## config.mk

```make
export PLATFORM = asap7
export DESIGN_NAME = bipolar_3_level_decode_flat
export DESIGN_NICKNAME = d
export VERILOG_FILES = /design/src/rtl/bipolar_3_level_pkg.sv /design/src/rtl/bipolar_3_level_decode_if.sv /design/src/rtl/bipolar_3_level_deser.sv /design/src/rtl/bipolar_3_level_decode.sv /design/src/flat_wrapper.sv
export SDC_FILE = /design/constraint.sdc
export NUM_CORES = 1
export LEC_CHECK = 0
export ABC_AREA = 1
export ABC_CLOCK_PERIOD_IN_PS = 320
export BUFFER_PORTS_ARGS = -buffer_cell BUFx4_ASAP7_75t_R
export CAP_MARGIN = 10
export CORE_MARGIN = 2.5
export CORE_UTILIZATION = 59
export CORNER = TC
export CTS_BUF_LIST = BUFx16f_ASAP7_75t_R
export CTS_CLUSTER_DIAMETER = 5
export DETAILED_ROUTE_END_ITERATION = 12
export HOLD_SLACK_MARGIN = 2.0
export PLACE_DENSITY = 0.93
export SLEW_MARGIN = 20
export SYNTH_ARGS = -nofsm -noshare
export SYNTH_HDL_FRONTEND = slang
export SYNTH_HIERARCHICAL = 1
export SYNTH_MINIMUM_KEEP_SIZE = 0
export SYNTH_SLANG_ARGS = --single-unit
```

## constraint.sdc

```tcl
# times in ps, capacitances in fF
create_clock -name CLK -period 320 [get_ports CLK]
set_input_delay 16 -clock CLK [delete_from_list [all_inputs] [get_ports CLK]]
set_output_delay 16 -clock CLK [all_outputs]
set_load 1 [all_outputs]
```

## src/rtl/bipolar_3_level_pkg.sv

```systemverilog
// ============================================================================
// Module : bipolar_3_level_pkg
// Brief  : Line levels, mark polarities and the code-rule helper shared by
//          the bipolar 3-level encoder and decoder.
// Rev    : 1.0
// ============================================================================
`default_nettype none

package bipolar_3_level_pkg;

    localparam logic MARK_LEVEL  = 1'b0;
    localparam logic SPACE_LEVEL = 1'b1;
    localparam logic POS_SIGN    = 1'b1;
    localparam logic NEG_SIGN    = 1'b0;

    // A run opens with a positive mark; every later mark in the run alternates.
    function automatic logic mark_breaks_rule(input logic in_run,
                                              input logic prev_sign,
                                              input logic sign);
        return in_run ? (sign == prev_sign) : (sign != POS_SIGN);
    endfunction

endpackage

`default_nettype wire

```

## src/rtl/bipolar_3_level_decode_if.sv

```systemverilog
// ============================================================================
// Module : bipolar_3_level_decode_if
// Brief  : Line inputs and decoded outputs of the bipolar 3-level decoder.
// Rev    : 1.0
// ============================================================================
`default_nettype none

interface bipolar_3_level_decode_if #(
    parameter int WORD_W = 8,
    parameter int ERR_W  = 16
);
    logic              ENCODED;
    logic              SIGN;
    logic              CLR_ERR;
    logic              DATA;
    logic              VIOLATION;
    logic [WORD_W-1:0] DATA_WORD;
    logic              WORD_VALID;
    logic              WORD_ERR;
    logic [ERR_W-1:0]  ERR_COUNT;
    logic              LOS;

    modport master (
        output ENCODED, SIGN, CLR_ERR,
        input  DATA, VIOLATION, DATA_WORD, WORD_VALID, WORD_ERR, ERR_COUNT, LOS
    );

    modport slave (
        input  ENCODED, SIGN, CLR_ERR,
        output DATA, VIOLATION, DATA_WORD, WORD_VALID, WORD_ERR, ERR_COUNT, LOS
    );
endinterface

`default_nettype wire

```

## src/rtl/bipolar_3_level_deser.sv

```systemverilog
// ============================================================================
// Module : bipolar_3_level_deser
// Brief  : MSB-first word assembly with a per-word violation flag.
// Rev    : 1.0
// ============================================================================
`default_nettype none

module bipolar_3_level_deser #(
    parameter int WORD_W = 8
) (
    input  wire logic              CLK,
    input  wire logic              CPU_RESET,
    input  wire logic              i_bit,
    input  wire logic              i_viol,
    output logic      [WORD_W-1:0] o_word,
    output logic                   o_word_valid,
    output logic                   o_word_err
);
    localparam int CNT_W = $clog2(WORD_W);
    localparam logic [CNT_W-1:0] LAST_BIT = CNT_W'(WORD_W - 1);

    logic [CNT_W-1:0]  cnt_q,     cnt_d;
    logic [WORD_W-1:0] shift_q,   shift_d;
    logic              err_acc_q, err_acc_d;
    logic [WORD_W-1:0] word_q,    word_d;
    logic              valid_q,   valid_d;
    logic              werr_q,    werr_d;

    logic [WORD_W-1:0] w_shift;
    logic              w_err;

    // Inputs are the values being registered onto DATA/VIOLATION this edge,
    // so the word completes on the same cycle its last bit shows on DATA.
    always_comb begin
        w_shift   = {shift_q[WORD_W-2:0], i_bit};
        w_err     = err_acc_q | i_viol;
        cnt_d     = cnt_q + CNT_W'(1);
        shift_d   = w_shift;
        err_acc_d = w_err;
        word_d    = word_q;
        valid_d   = 1'b0;
        werr_d    = 1'b0;
        if (cnt_q == LAST_BIT) begin
            cnt_d     = '0;
            shift_d   = '0;
            err_acc_d = 1'b0;
            word_d    = w_shift;
            valid_d   = 1'b1;
            werr_d    = w_err;
        end
    end

    always_ff @(posedge CLK or posedge CPU_RESET) begin
        if (CPU_RESET) begin
            cnt_q     <= '0;
            shift_q   <= '0;
            err_acc_q <= 1'b0;
            word_q    <= '0;
            valid_q   <= 1'b0;
            werr_q    <= 1'b0;
        end else begin
            cnt_q     <= cnt_d;
            shift_q   <= shift_d;
            err_acc_q <= err_acc_d;
            word_q    <= word_d;
            valid_q   <= valid_d;
            werr_q    <= werr_d;
        end
    end

    assign o_word       = word_q;
    assign o_word_valid = valid_q;
    assign o_word_err   = werr_q;

endmodule

`default_nettype wire

```

## src/rtl/bipolar_3_level_decode.sv

```systemverilog
// ============================================================================
// Module : bipolar_3_level_decode
// Brief  : Bipolar 3-level line decoder: bit recovery, code-rule checking,
//          violation counting, loss-of-signal and word assembly.
// Rev    : 1.0
// ============================================================================
`default_nettype none

module bipolar_3_level_decode
    import bipolar_3_level_pkg::*;
#(
    parameter int WORD_W    = 8,
    parameter int LOS_LIMIT = 32,
    parameter int ERR_W     = 16
) (
    input  wire logic                 CLK,
    input  wire logic                 CPU_RESET,
    bipolar_3_level_decode_if.slave   bus
);
    localparam int RUN_W = $clog2(LOS_LIMIT + 1);
    localparam logic [ERR_W-1:0] ERR_MAX = '1;
    localparam logic [RUN_W-1:0] RUN_MAX = RUN_W'(LOS_LIMIT);

    logic             data_q,      data_d;
    logic             violation_q, violation_d;
    logic             prev_mark_q, prev_mark_d;
    logic             prev_sign_q, prev_sign_d;
    logic [ERR_W-1:0] err_count_q, err_count_d;
    logic [RUN_W-1:0] run_cnt_q,   run_cnt_d;
    logic             los_q,       los_d;

    logic              w_mark;
    logic [WORD_W-1:0] w_word;
    logic              w_word_valid;
    logic              w_word_err;

    always_comb begin
        w_mark      = (bus.ENCODED == MARK_LEVEL);
        data_d      = w_mark;
        violation_d = w_mark && mark_breaks_rule(prev_mark_q, prev_sign_q, bus.SIGN);
        prev_mark_d = w_mark;
        prev_sign_d = w_mark ? bus.SIGN : NEG_SIGN;

        // A clear coinciding with a violation keeps that violation counted.
        err_count_d = err_count_q;
        if (bus.CLR_ERR) begin
            err_count_d = ERR_W'(violation_d);
        end else if (violation_d && (err_count_q != ERR_MAX)) begin
            err_count_d = err_count_q + ERR_W'(1);
        end

        run_cnt_d = run_cnt_q;
        if (w_mark) begin
            run_cnt_d = '0;
        end else if (run_cnt_q != RUN_MAX) begin
            run_cnt_d = run_cnt_q + RUN_W'(1);
        end
        los_d = !w_mark && (run_cnt_d == RUN_MAX);
    end

    always_ff @(posedge CLK or posedge CPU_RESET) begin
        if (CPU_RESET) begin
            data_q      <= 1'b0;
            violation_q <= 1'b0;
            prev_mark_q <= 1'b0;
            prev_sign_q <= 1'b0;
            err_count_q <= '0;
            run_cnt_q   <= '0;
            los_q       <= 1'b0;
        end else begin
            data_q      <= data_d;
            violation_q <= violation_d;
            prev_mark_q <= prev_mark_d;
            prev_sign_q <= prev_sign_d;
            err_count_q <= err_count_d;
            run_cnt_q   <= run_cnt_d;
            los_q       <= los_d;
        end
    end

    bipolar_3_level_deser #(
        .WORD_W (WORD_W)
    ) u_deser (
        .CLK          (CLK),
        .CPU_RESET    (CPU_RESET),
        .i_bit        (data_d),
        .i_viol       (violation_d),
        .o_word       (w_word),
        .o_word_valid (w_word_valid),
        .o_word_err   (w_word_err)
    );

    assign bus.DATA       = data_q;
    assign bus.VIOLATION  = violation_q;
    assign bus.DATA_WORD  = w_word;
    assign bus.WORD_VALID = w_word_valid;
    assign bus.WORD_ERR   = w_word_err;
    assign bus.ERR_COUNT  = err_count_q;
    assign bus.LOS        = los_q;

endmodule

`default_nettype wire
```

## src/flat_wrapper.sv

```systemverilog
// flat-port wrapper written by rule: the top's interface ports become plain ports
module bipolar_3_level_decode_flat import bipolar_3_level_pkg::*;
#(
    parameter int WORD_W    = 8,
    parameter int LOS_LIMIT = 32,
    parameter int ERR_W     = 16
)
  (CLK, CPU_RESET, bus_ENCODED, bus_SIGN, bus_CLR_ERR, bus_DATA, bus_VIOLATION, bus_DATA_WORD, bus_WORD_VALID, bus_WORD_ERR, bus_ERR_COUNT, bus_LOS);
  bipolar_3_level_decode_if #(.WORD_W(WORD_W), .ERR_W(ERR_W)) bus_i ();
  input  wire logic CLK;
  input  wire logic CPU_RESET;
  input wire logic [$bits(bus_i.ENCODED)-1:0] bus_ENCODED;
  input wire logic [$bits(bus_i.SIGN)-1:0] bus_SIGN;
  input wire logic [$bits(bus_i.CLR_ERR)-1:0] bus_CLR_ERR;
  output wire logic [$bits(bus_i.DATA)-1:0] bus_DATA;
  output wire logic [$bits(bus_i.VIOLATION)-1:0] bus_VIOLATION;
  output wire logic [$bits(bus_i.DATA_WORD)-1:0] bus_DATA_WORD;
  output wire logic [$bits(bus_i.WORD_VALID)-1:0] bus_WORD_VALID;
  output wire logic [$bits(bus_i.WORD_ERR)-1:0] bus_WORD_ERR;
  output wire logic [$bits(bus_i.ERR_COUNT)-1:0] bus_ERR_COUNT;
  output wire logic [$bits(bus_i.LOS)-1:0] bus_LOS;
  assign bus_i.ENCODED = bus_ENCODED;
  assign bus_i.SIGN = bus_SIGN;
  assign bus_i.CLR_ERR = bus_CLR_ERR;
  assign bus_DATA = bus_i.DATA;
  assign bus_VIOLATION = bus_i.VIOLATION;
  assign bus_DATA_WORD = bus_i.DATA_WORD;
  assign bus_WORD_VALID = bus_i.WORD_VALID;
  assign bus_WORD_ERR = bus_i.WORD_ERR;
  assign bus_ERR_COUNT = bus_i.ERR_COUNT;
  assign bus_LOS = bus_i.LOS;
  bipolar_3_level_decode #(.WORD_W(WORD_W), .LOS_LIMIT(LOS_LIMIT), .ERR_W(ERR_W)) u_core (.CLK(CLK), .CPU_RESET(CPU_RESET), .bus(bus_i));
endmodule
```

==> results of run 1 <==
through the flow:
step,power (W),utilization,instance area (sq um)
final,0.0003556,0.7556,47.28
after global routing,0.0003665,0.7556,47.28
after CTS,0.0003564,0.7544,47.21
after detailed placement,0.0001708,0.7199,45.05
after global placement,0.0001700,0.7199,45.05
after floorplan,0.0001587,-,40.02
timing repair:
item | CTS | global route
endpoints found under the hold margin | 1 | 1
hold buffers | 1 | 1
resized for setup | 0 | 0
placed cells by master, fill, tap and decap left out:
cell type and n:
XNOR2x2 1, NAND2x2 3, OR3x1 2, NOR2x2 5
TIEHIx1 47, CKINVDCx5p33 1, OAI21x1 20, NOR3x2 1
XOR2x2 3, NOR2x1 29, BUFx4 33, OA21x2 2
INVx2 3, NOR3x1 4, NAND2x1 37, NAND3x1 12
AND2x2 11, DFFASRHQNx1 47, INVx4 2, INVx5 1
AO21x1 7, AOI21x1 11, NAND3x2 1, BUFx3 6
AND3x1 6, BUFx2 2, INVx3 1, BUFx16f 5
INVx1 55
flip-flops by register name, summed over array words and instances, names as in the netlist:
register,cells
u_core/bus.VIOLATION,1
u_core/u_deser/shift_q,7
u_core/run_cnt_q,6
u_core/u_deser/o_word_err,1
u_core/u_deser/cnt_q,3
u_core/prev_sign_q,1
u_core/bus.LOS,1
u_core/u_deser/o_word_valid,1
u_core/bus.ERR_COUNT,16
u_core/prev_mark_q,1
u_core/u_deser/o_word,8
u_core/u_deser/err_acc_q,1
cell families (layout without fill, tap and decap cells):
family | after synthesis | count (layout) | synth area share
simple gates | 111 | 111 | 0.3088
buf+inv | 66 | 109 | 0.08736
flops | 47 | 47 | 0.4682
compound gates | 40 | 40 | 0.1165
xor+xnor | 4 | 4 | 0.01686
other cells | 2 | 47 | 0.002299
worst paths after layout:
path / startpoint / end / slack, ps / depth (start not counted)
setup reg to reg: u_core/bus.ERR_COUNT[1] / u_core/bus.ERR_COUNT[11] / 14 / 8
hold reg to reg: u_core/u_deser/cnt_q[0] / u_core/u_deser/cnt_q[0] / 62 / 0
max in group asynchronous: CPU_RESET / u_core/bus.ERR_COUNT[9] / 239 / 2
setup / recovery: u_core/bus.ERR_COUNT[1] / u_core/bus.ERR_COUNT[11] / 14 / 8
min in group asynchronous: CPU_RESET / u_core/u_deser/o_word[7] / 24 / 2
hold / removal: bus_CLR_ERR / u_core/bus.ERR_COUNT[13] / 11 / 2
metal layers:
metal  vias up  part of all wire
M7           -                 0
M4          23              0.12
M6           0                 0
M3         133              0.50
M5           0             0.034
M1         932                 -
M2        1313              0.35
power groups by stage:
stage,logic [W],registers (W),clock network (W)
floorplan,0.0000347,0.000124,0
global placement,0.0000458,0.000124,0
detailed placement,0.0000463,0.000125,0
CTS,0.0000467,0.000122,0.000187
global route,0.0000501,0.000123,0.000194
finish,0.0000468,0.000122,0.000187
area by class of cell:
type | instances | area [sq um] | share of cell area
repair buffers | 41 | 4.039 | 0.08541
well taps | 58 | 1.691 | 0.03577
multi-input cells | 155 | 16.83 | 0.3558
tie cells | 47 | 2.056 | 0.04348
clock inverters | 3 | 0.4811 | 0.01018
inverters | 60 | 2.770 | 0.05859
clock buffers | 5 | 1.604 | 0.03392
flip-flops and latches | 47 | 17.82 | 0.3768
==> summary.md, run 1 <==
| Metric | Value |
|---|---|
| Placed Instances | between 400 and 500 |
| CP Capture Type | flop |
| GRT M3 Usage | 0.1058 |
| DIE WIDTH | around 13 um |
| Tcrit/Tclk final | 0.9572 |
| Yosys top cell area share | 0.4682 |
| CTS tree | done |
| Pleak | about 33 nW |
| Critical setup path kind | flop to flop |
| Clock slew at reported path FFs | 12 ps |
| P_int | 0.0002485 W |
| Nets | about 360 |
| Type of origin of the critical path | flop |
| DP Worst Slack | roughly 14 ps |
| Synthesized netlist cell count | 270 |
| Antenna Nets Post-Route | 0 |
| Root Driver | BUFx16f |
| Worst Path Required | between 300 and 400 ps |
| Post-DP HPWL | about 530 um |
| CP max FO | 6 |
| DRT Pass-1 Iters | 2 |
| Mean Syn Cell Area | about 0.14 sq um |
| DR iter-0 viols | 60 |
| Leading area contributor after synthesis | DFFASRHQNx1 |
| Final hold slack | between 10 and 15 ps |
| I/O pin cnt | 34 |
| Via Count | about 2,400 |
| Slew headroom | 0.2798 |
| GRT Max-Usage Layer | M2 |
| WL final | 680 um |
| Pwr/cell area | between 7000 and 8000 nW/um^2 |
| Global-route wire length before repair | 1149 um |
| All-Layer GR Usage | 0.05219 |
| Clock Latency Late Sink | just over 40 ps |
| Row Count | 29 |
| RSZ-0062 raised after global routing | no |
| Mapped cell area | approximately 38 sq um |
| Fraction of layout cells with a size suffix above 1 | 0.2263 |
| Synth unique cells | 26 |
| Critical path, cell by cell | NOR2x1 > NAND2x2 > NOR2x1 > NAND2x1 > OAI21x1 > NAND2x2 > NAND2x1 > AOI21x1 |
| M4 Track Usage GR | 0.02384 |
| Area contributors post-synth | DFFASRHQNx1 (47%), NAND2x1 (8.5%), NOR2x1 (6.7%) |
| Final global-route overflow total | 0 |
| Starting Density | 0.6081 |
| Post-synth top cells | INVx1 (55), DFFASRHQNx1 (47), NAND2x1 (37) |
| Residual DRC | 0 |
| Setup Viol. Count Final | 0 |
| Fillers | about 270 |
| Final Worst Setup Slack | ~14 ps |
| Max-cap violation count | 0 |
| Slowest-stage cell, CP | DFFASRHQNx1 |
| CTS sink count | 47 |
| Actual slew at the worst max-slew pin | ~230 ps |
| Die Y | 13.03 um |
| Setup Skew | between 2 and 3 ps |
| Final Hold Vio Count | 0 |
| Max-slew violation count | 0 |
| Switching power share of the total | 0.3012 |
| Vias per std cell | around 5.8 |
| Crit path buf inv count | 0 |
| DR WL M4 | approximately 79 um |
| Per-cell routed wire length | 1.635 um |
| Seq/Total Area, Yosys | 0.4682 |
| Routed M3 length | around 340 um |
| Post-CTS Setup Bufs | 0 |
| PortBufs | 33 |
| Hold WC Path Type | input port to flop |
| Fin cells | about 420 |
| Clock share of power | 0.524 |
| Crit path max-delay family | simple AND/OR/NAND/NOR gates |
| CP arrival | 328 ps |
| #FFs+latches synth | 47 |
| Seq pwr share | 0.344 |
| GRT M2 Usage | 0.1074 |
| Primary FF master, synth | DFFASRHQNx1 |
| Post-route setup TNS | 0 ps |
| Asr flop ratio synth | 1.000 |
| Top-count cell post-synth | INVx1 |
| NetSw | 0.0001071 W |
| Clock Path Buffers | 2 |
| Run status | completed |
| Synth Warn # | 34 |
| CTS Buf Count | 5 |
| Placer Congestion | between 0.5 and 0.6 |
| Min cycle time layout | just over 300 ps |
| Logic pwr share | 0.131 |
| Maximum vdd drop | 3.017 mV |
| Max incr delay on CP | 68 ps |
| Antenna diodes | 0 |
| Die area | between 150 and 200 sq um |
| Max Freq | ~3300 MHz |
| Largest net degree at the start of global routing | 27 |
| Core Area | about 63 sq um |
| Htree depth | 2 |
| M2 wire length | between 200 and 250 um |
| Synth-to-Final Area Change | 24.25% |
| Vias in the first global route | about 2,300 |
No activity file was read; power rests on OpenSTA's default activity.
==> inputs of run 2 (changes only) <==
CORE_UTILIZATION = 51   (was 59)
PLACE_DENSITY = 0.84   (was 0.93)
==> run 2 against run 1 <==
Net effect: first-iteration DRC count up 3.3%; sequential power barely moved; combinational power increased by 2%; global-route usage fell by 0.85 points; critical path type unchanged; critical endpoint unchanged; largest cell class unchanged.
==> summary.md, run 2 (same netlist as run 1, synthesis figures left out) <==
| Metric | Value |
|---|---|
| Vias per std cell | approximately 5.5 |
| RSZ-0062 raised after global routing | no |
| DR WL M4 | around 49 um |
| Switching power share of the total | 0.3046 |
| Min cycle time layout | between 300 and 400 ps |
| Clock share of power | 0.530 |
| M2 wire length | between 200 and 250 um |
| Slack of the worst reg-to-reg path | 16 ps |
| Per-cell routed wire length | between 1.5 and 2 um |
| Final Hold Vio Count | 0 |
| Slew headroom | 0.4675 |
| Max-cap violation count | 0 |
| Synth-to-Final Area Change | 25.75% |
| CTS Buf Count | 5 |
| Residual DRC | 0 |
| WL final | ~640 um |
| PortBufs | 33 |
| Placement Cell Area | 45.26 sq um |
| CP arrival | about 320 ps |
| Seq pwr share | 0.338 |
| Routed M3 length | 314 um |
| R2R cell count | 8 |
| Antenna diodes | 0 |
| Final global-route overflow total | 0 |
| Root Driver | BUFx16f |
| All-Layer GR Usage | 0.04373 |
| Max-slew violation count | 0 |
| RR Startpoint | u_core/bus.ERR_COUNT[0] |
| Clock Path Buffers | 2 |
| Nets | 365 |
| Max Freq | 3293 MHz |
| Critical setup path kind | flop to flop |
| Logic pwr share | 0.132 |
| Core Area | about 72 sq um |
| Pleak | ~34 nW |
| Die Y | 13.64 um |
| Setup Skew | 3.109 ps |
| Tcrit/Tclk final | 0.9489 |
| Row Count | 31 |
| Core Util, Final | 0.6659 |
| Vias in the first global route | around 2,200 |
| Global-route wire length before repair | ~1100 um |
| Top layer in use | M5 |
| Die area | ~190 sq um |
| Hold WC Path Type | input port to async pin |
| Post-route setup TNS | 0 ps |
| Clock slew at reported path FFs | roughly 13 ps |
| Max reg flops | 16 |
| Actual slew at the worst max-slew pin | 170.4 ps |
| Starting Density | 0.5295 |
| Clock Latency Late Sink | 41 ps |
| P_int | roughly 0.00025 W |
| Via Count | ~2,300 |
| Placer Congestion | 0.5346 |
| Reg2Reg Capture Point | u_core/bus.ERR_COUNT[11] |
| DRT Pass-1 Iters | 3 |
| Post-CTS Setup Bufs | 0 |
| Post-Layout Inst Area | approximately 48 sq um |
| CTS sink count | 47 |
| Most common cell after layout, fill and taps aside | INVx1 |
| CTS-repair resized insts | 0 |
| DIE WIDTH | ~14 um |
| Overall power | between 0.0003 and 0.0004 W |
| Commonest cells after routing, fill and taps aside | INVx1 (55), DFFASRHQNx1 (47), TIEHIx1 (47) |
| NetSw | 0.0001102 W |
| CP max FO | 6 |
| CTS tree | done |
| Post-DP HPWL | between 500 and 600 um |
| Htree depth | 2 |
| Maximum vdd drop | around 4.2 mV |
| Worst Path Required | 341 ps |
| Type of origin of the critical path | flop |
| Antenna Nets Post-Route | 0 |
| Pwr/cell area | 7557 nW/um^2 |
| Largest net degree at the start of global routing | 27 |
| Setup Viol. Count Final | 0 |
| Fraction of layout cells with a size suffix above 1 | 0.2327 |
| I/O pin cnt | 34 |
| Run status | completed |
| DR iter-0 viols | 62 |
| CP Capture Type | flop |
## run 2: changes by cell type in the layout (fill, tap and decap cells not counted)
cell          before  now
INVx4              2    3
BUFx3              6    7
INVx2              3    2
CKINVDCx6p67       0    1
INVx6              0    1
CKINVDCx5p33       1    0
BUFx6f             0    2
INVx5              1    0
## run 2: worst max path at each step
stage	from	end	slack, ps	cells past startpoint
floorplan	u_core/bus.ERR_COUNT[8]	u_core/bus.ERR_COUNT[14]	38	6
global placement	u_core/bus.ERR_COUNT[1]	u_core/bus.ERR_COUNT[4]	24	8
detailed placement	u_core/bus.ERR_COUNT[0]	u_core/bus.ERR_COUNT[4]	14	8
CTS	u_core/bus.ERR_COUNT[0]	u_core/bus.ERR_COUNT[11]	19	8
global route	u_core/bus.ERR_COUNT[1]	u_core/bus.ERR_COUNT[11]	4	8
finish	u_core/bus.ERR_COUNT[0]	u_core/bus.ERR_COUNT[11]	16	8
## run 2: critical path: stages (launching register included)
cell         delay [ps]
DFFASRHQNx1          67
NOR2x1               31
NAND2x2              28
NOR2x1               27
NAND2x1              32
OAI21x1              28
NAND2x2              35
NAND2x1              17
AOI21x1              15
## run 2: cell type report
type	instances	area [sq um]
Inverter	60	2.770
Clock inverter	3	0.5540
Clock buffer	5	1.604
Timing Repair Buffer	44	4.418
Fill cell	373	24.01
Multi-Input combinational cell	155	16.83
Tap cell	62	1.808
Tie cell	47	2.056
Sequential cell	47	17.82
## run 2: per-stage QoR
| step | setup WS (ps) | cells | hold WS [ps] |
|---|---|---|---|
| after floorplan | 37.77 | 315 | 18.12 |
| after global placement | 23.51 | 411 | 44.33 |
| after detailed placement | 14.15 | 411 | 44.96 |
| after CTS | 18.63 | 421 | 9.010 |
| after global routing | 4.359 | 423 | 6.926 |
| final | 16.37 | 423 | 4.220 |
## run 2: power groups by stage
stage	clock network (W)	logic (W)	registers (W)
2_1_floorplan	0	0.0000347	0.000124
3_3_place_gp	0	0.0000463	0.000124
3_5_place_dp	0	0.0000465	0.000125
4_1_cts	0.000194	0.0000472	0.000122
5_1_grt	0.000199	0.0000510	0.000123
6_report	0.000192	0.0000478	0.000122
## run 2: what timing repair did
item                       CTS  global route
hold buffers                 2             0
hold endpoints to repair     1             0
setup endpoints to repair    0             0
## run 2: layer usage
| metal | GRT usage | up-vias |
|---|---|---|
| M7 | 0 | - |
| M6 | 0 | 0 |
| M5 | 0.01568 | 0 |
| M4 | 0.01560 | 24 |
| M3 | 0.08558 | 89 |
| M2 | 0.09603 | 1259 |
| M1 | - | 938 |
==> inputs of run 3 (changes only) <==
ABC_CLOCK_PERIOD_IN_PS = 303   (was 320)
CELL_PAD_IN_SITES_DETAIL_PLACEMENT = 0   (was unset)
CELL_PAD_IN_SITES_GLOBAL_PLACEMENT = 1   (was unset)
CORE_UTILIZATION = 47   (was 51)
PLACE_DENSITY = 0.92   (was 0.84)
clock period = 303 ps   (was 320 ps; I/O delays follow)
==> run 3 against run 2 <==
Net effect: critical path depth unchanged; critical path type unchanged; register-to-register slack gained 2 ps; combinational power increased by 11%; clock power rose by 3%; die area increased by 5.3%; utilization down 3.7 points; first-iteration DRC count shrank 11%; largest cell class unchanged.
==> summary.md, run 3 (same netlist as run 1, synthesis figures left out) <==
| Metric | Value |
|---|---|
| Antenna Nets Post-Route | 0 |
| Pwr/cell area | a little under 8000 nW/um^2 |
| Setup Skew | ~2.3 ps |
| WL final | about 650 um |
| Max incr delay on CP | just under 80 ps |
| Routed M3 length | ~310 um |
| Max reg flops | 16 |
| Global-route wire length before repair | 1098 um |
| All-Layer GR Usage | 0.04236 |
| Critical setup path kind | flop to flop |
| Per-cell routed wire length | 1.508 um |
| DR iter-0 viols | 55 |
| Actual slew at the worst max-slew pin | 171.4 ps |
| Final Hold Vio Count | 0 |
| Run status | completed |
| Starting Density | 0.4943 |
| Clock Latency Late Sink | between 40 and 50 ps |
| Pleak | roughly 34 nW |
| Clock Path Buffers | 2 |
| Synth-to-Final Area Change | 27.20% |
| Max-slew violation count | 0 |
| CTS Buf Count | 5 |
| Worst Path Required | about 320 ps |
| Worst hold path depth | 2 |
| CP max FO | 6 |
| Max Freq | 3510 MHz |
| Multi-input gate area | between 15 and 20 sq um |
| I/O pin cnt | 34 |
| Fillers | ~410 |
| Die area | slightly below 200 sq um |
| Most common cell on crit path | NAND2x1 |
| Max-cap violation count | 0 |
| PortBufs | 33 |
| CTS sink count | between 40 and 50 |
| Residual DRC | 0 |
| Nets | ~370 |
| Slowest-stage cell, CP | DFFASRHQNx1 |
| Hold WC Path Type | input port to flop |
| Setup Viol. Count Final | 0 |
| Vias in the first global route | 2,318 |
| Via Count | roughly 2,400 |
| Row Count | 32 |
| Die Y | roughly 14 um |
| Htree depth | 2 |
| Clock slew at reported path FFs | approximately 12 ps |
| Root Driver | BUFx16f |
| R2R cell count | 8 |
| Antenna diodes | 0 |
| Largest net degree at the start of global routing | 27 |
| FF/Latch Area | between 15 and 20 sq um |
| Critical path, cell by cell | NOR2x1 > NAND2x1 > NOR2x1 > NAND2x1 > OAI21x1 > NAND2x2 > NAND2x1 > AOI21x1 |
| Placer Congestion | 0.5436 |
| DR WL M4 | 51 um |
| DIE WIDTH | between 10 and 15 um |
| Core Area | a little under 80 sq um |
| Most common cell after layout, fill and taps aside | INVx1 |
| DRT Pass-1 Iters | 3 |
| CP arrival | 306 ps |
| Fraction of layout cells with a size suffix above 1 | 0.2480 |
| Final global-route overflow total | 0 |
| Commonest cells after routing, fill and taps aside | INVx1 (55), DFFASRHQNx1 (47), TIEHIx1 (47) |
| Maximum vdd drop | around 3 mV |
| Type of origin of the critical path | flop |
| Min cycle time layout | 284.9 ps |
| Tcrit/Tclk final | 0.9402 |
| RSZ-0062 raised after global routing | no |
| Overall power | 0.0003800 W |
| Vias per std cell | approximately 5.5 |
| CTS tree | done |
| Post-DP HPWL | ~500 um |
| Post-route setup TNS | 0 ps |
| CP Capture Type | flop |
| M2 wire length | around 260 um |
| Slew headroom | 0.4643 |
run 3: cell types whose count changed in the layout (fill, tap and decap cells not counted), sizes merged:
cell  before  now
BUF       49   55
run 3: repair_timing:
action                                  CTS  global route
resized for setup                         0             1
endpoints found under the hold margin     1             5
hold buffers                              2             1
endpoints found under the setup margin    0             1
setup buffers                             0             1
run 3: final timing paths:
path / from / end / slack, ps
max in group asynchronous: CPU_RESET / u_core/bus.ERR_COUNT[10] / 211
max reg2reg: u_core/bus.ERR_COUNT[9] / u_core/bus.ERR_COUNT[11] / 18
min reg2reg: u_core/bus.ERR_COUNT[2] / u_core/bus.ERR_COUNT[2] / 63
min: bus_CLR_ERR / u_core/bus.ERR_COUNT[13] / 9
max: u_core/bus.ERR_COUNT[9] / u_core/bus.ERR_COUNT[11] / 18
min in group asynchronous: CPU_RESET / u_core/run_cnt_q[5] / 9
run 3: worst max-delay path: cells and delay by family, from the launching register on:
family             cells  cell delay (ps)
and+or+nand+nor        6              144
DFF                    1               77
AOI/OAI and AO/OA      2               41
run 3: metrics by stage:
step / util / instances / area (sq um) / hold WS (ps) / setup WS (ps)
finish: 0.6288 / 431 / 48.41 / 8.741 / 18.11
CTS: 0.6222 / 427 / 47.90 / 7.029 / 13.02
floorplan: - / 315 / 40.02 / 17.27 / 20.77
global placement: 0.5932 / 417 / 45.66 / 44.24 / 14.78
detailed placement: 0.5932 / 417 / 45.66 / 45.45 / 8.412
global route: 0.6288 / 431 / 48.41 / 8.359 / 2.080
run 3: report_power, final:
part,switching [W],internal (W)
Clock,0.0000781,0.000119
Sequential,0.00000514,0.000124
Combinational,0.0000316,0.0000214
Total,0.000115,0.000265
run 3: layout make-up:
| cell class | instances | area share |
|---|---|---|
| clock buffer | 5 | 0.03313 |
| tap | 64 | 0.03855 |
| timing repair buffer | 50 | 0.1018 |
| sequential | 47 | 0.3681 |
| tie | 47 | 0.04247 |
| multi-input combinational | 155 | 0.3488 |
| inverter | 60 | 0.05723 |
| clock inverter | 3 | 0.009940 |
run 3: layer usage:
metal | GRT usage | part of all wire
M6 | 0 | 0
M2 | 0.09228 | 0.40
M7 | 0 | 0
M5 | 0.01498 | 0.035
M3 | 0.08439 | 0.48
M4 | 0.01451 | 0.078
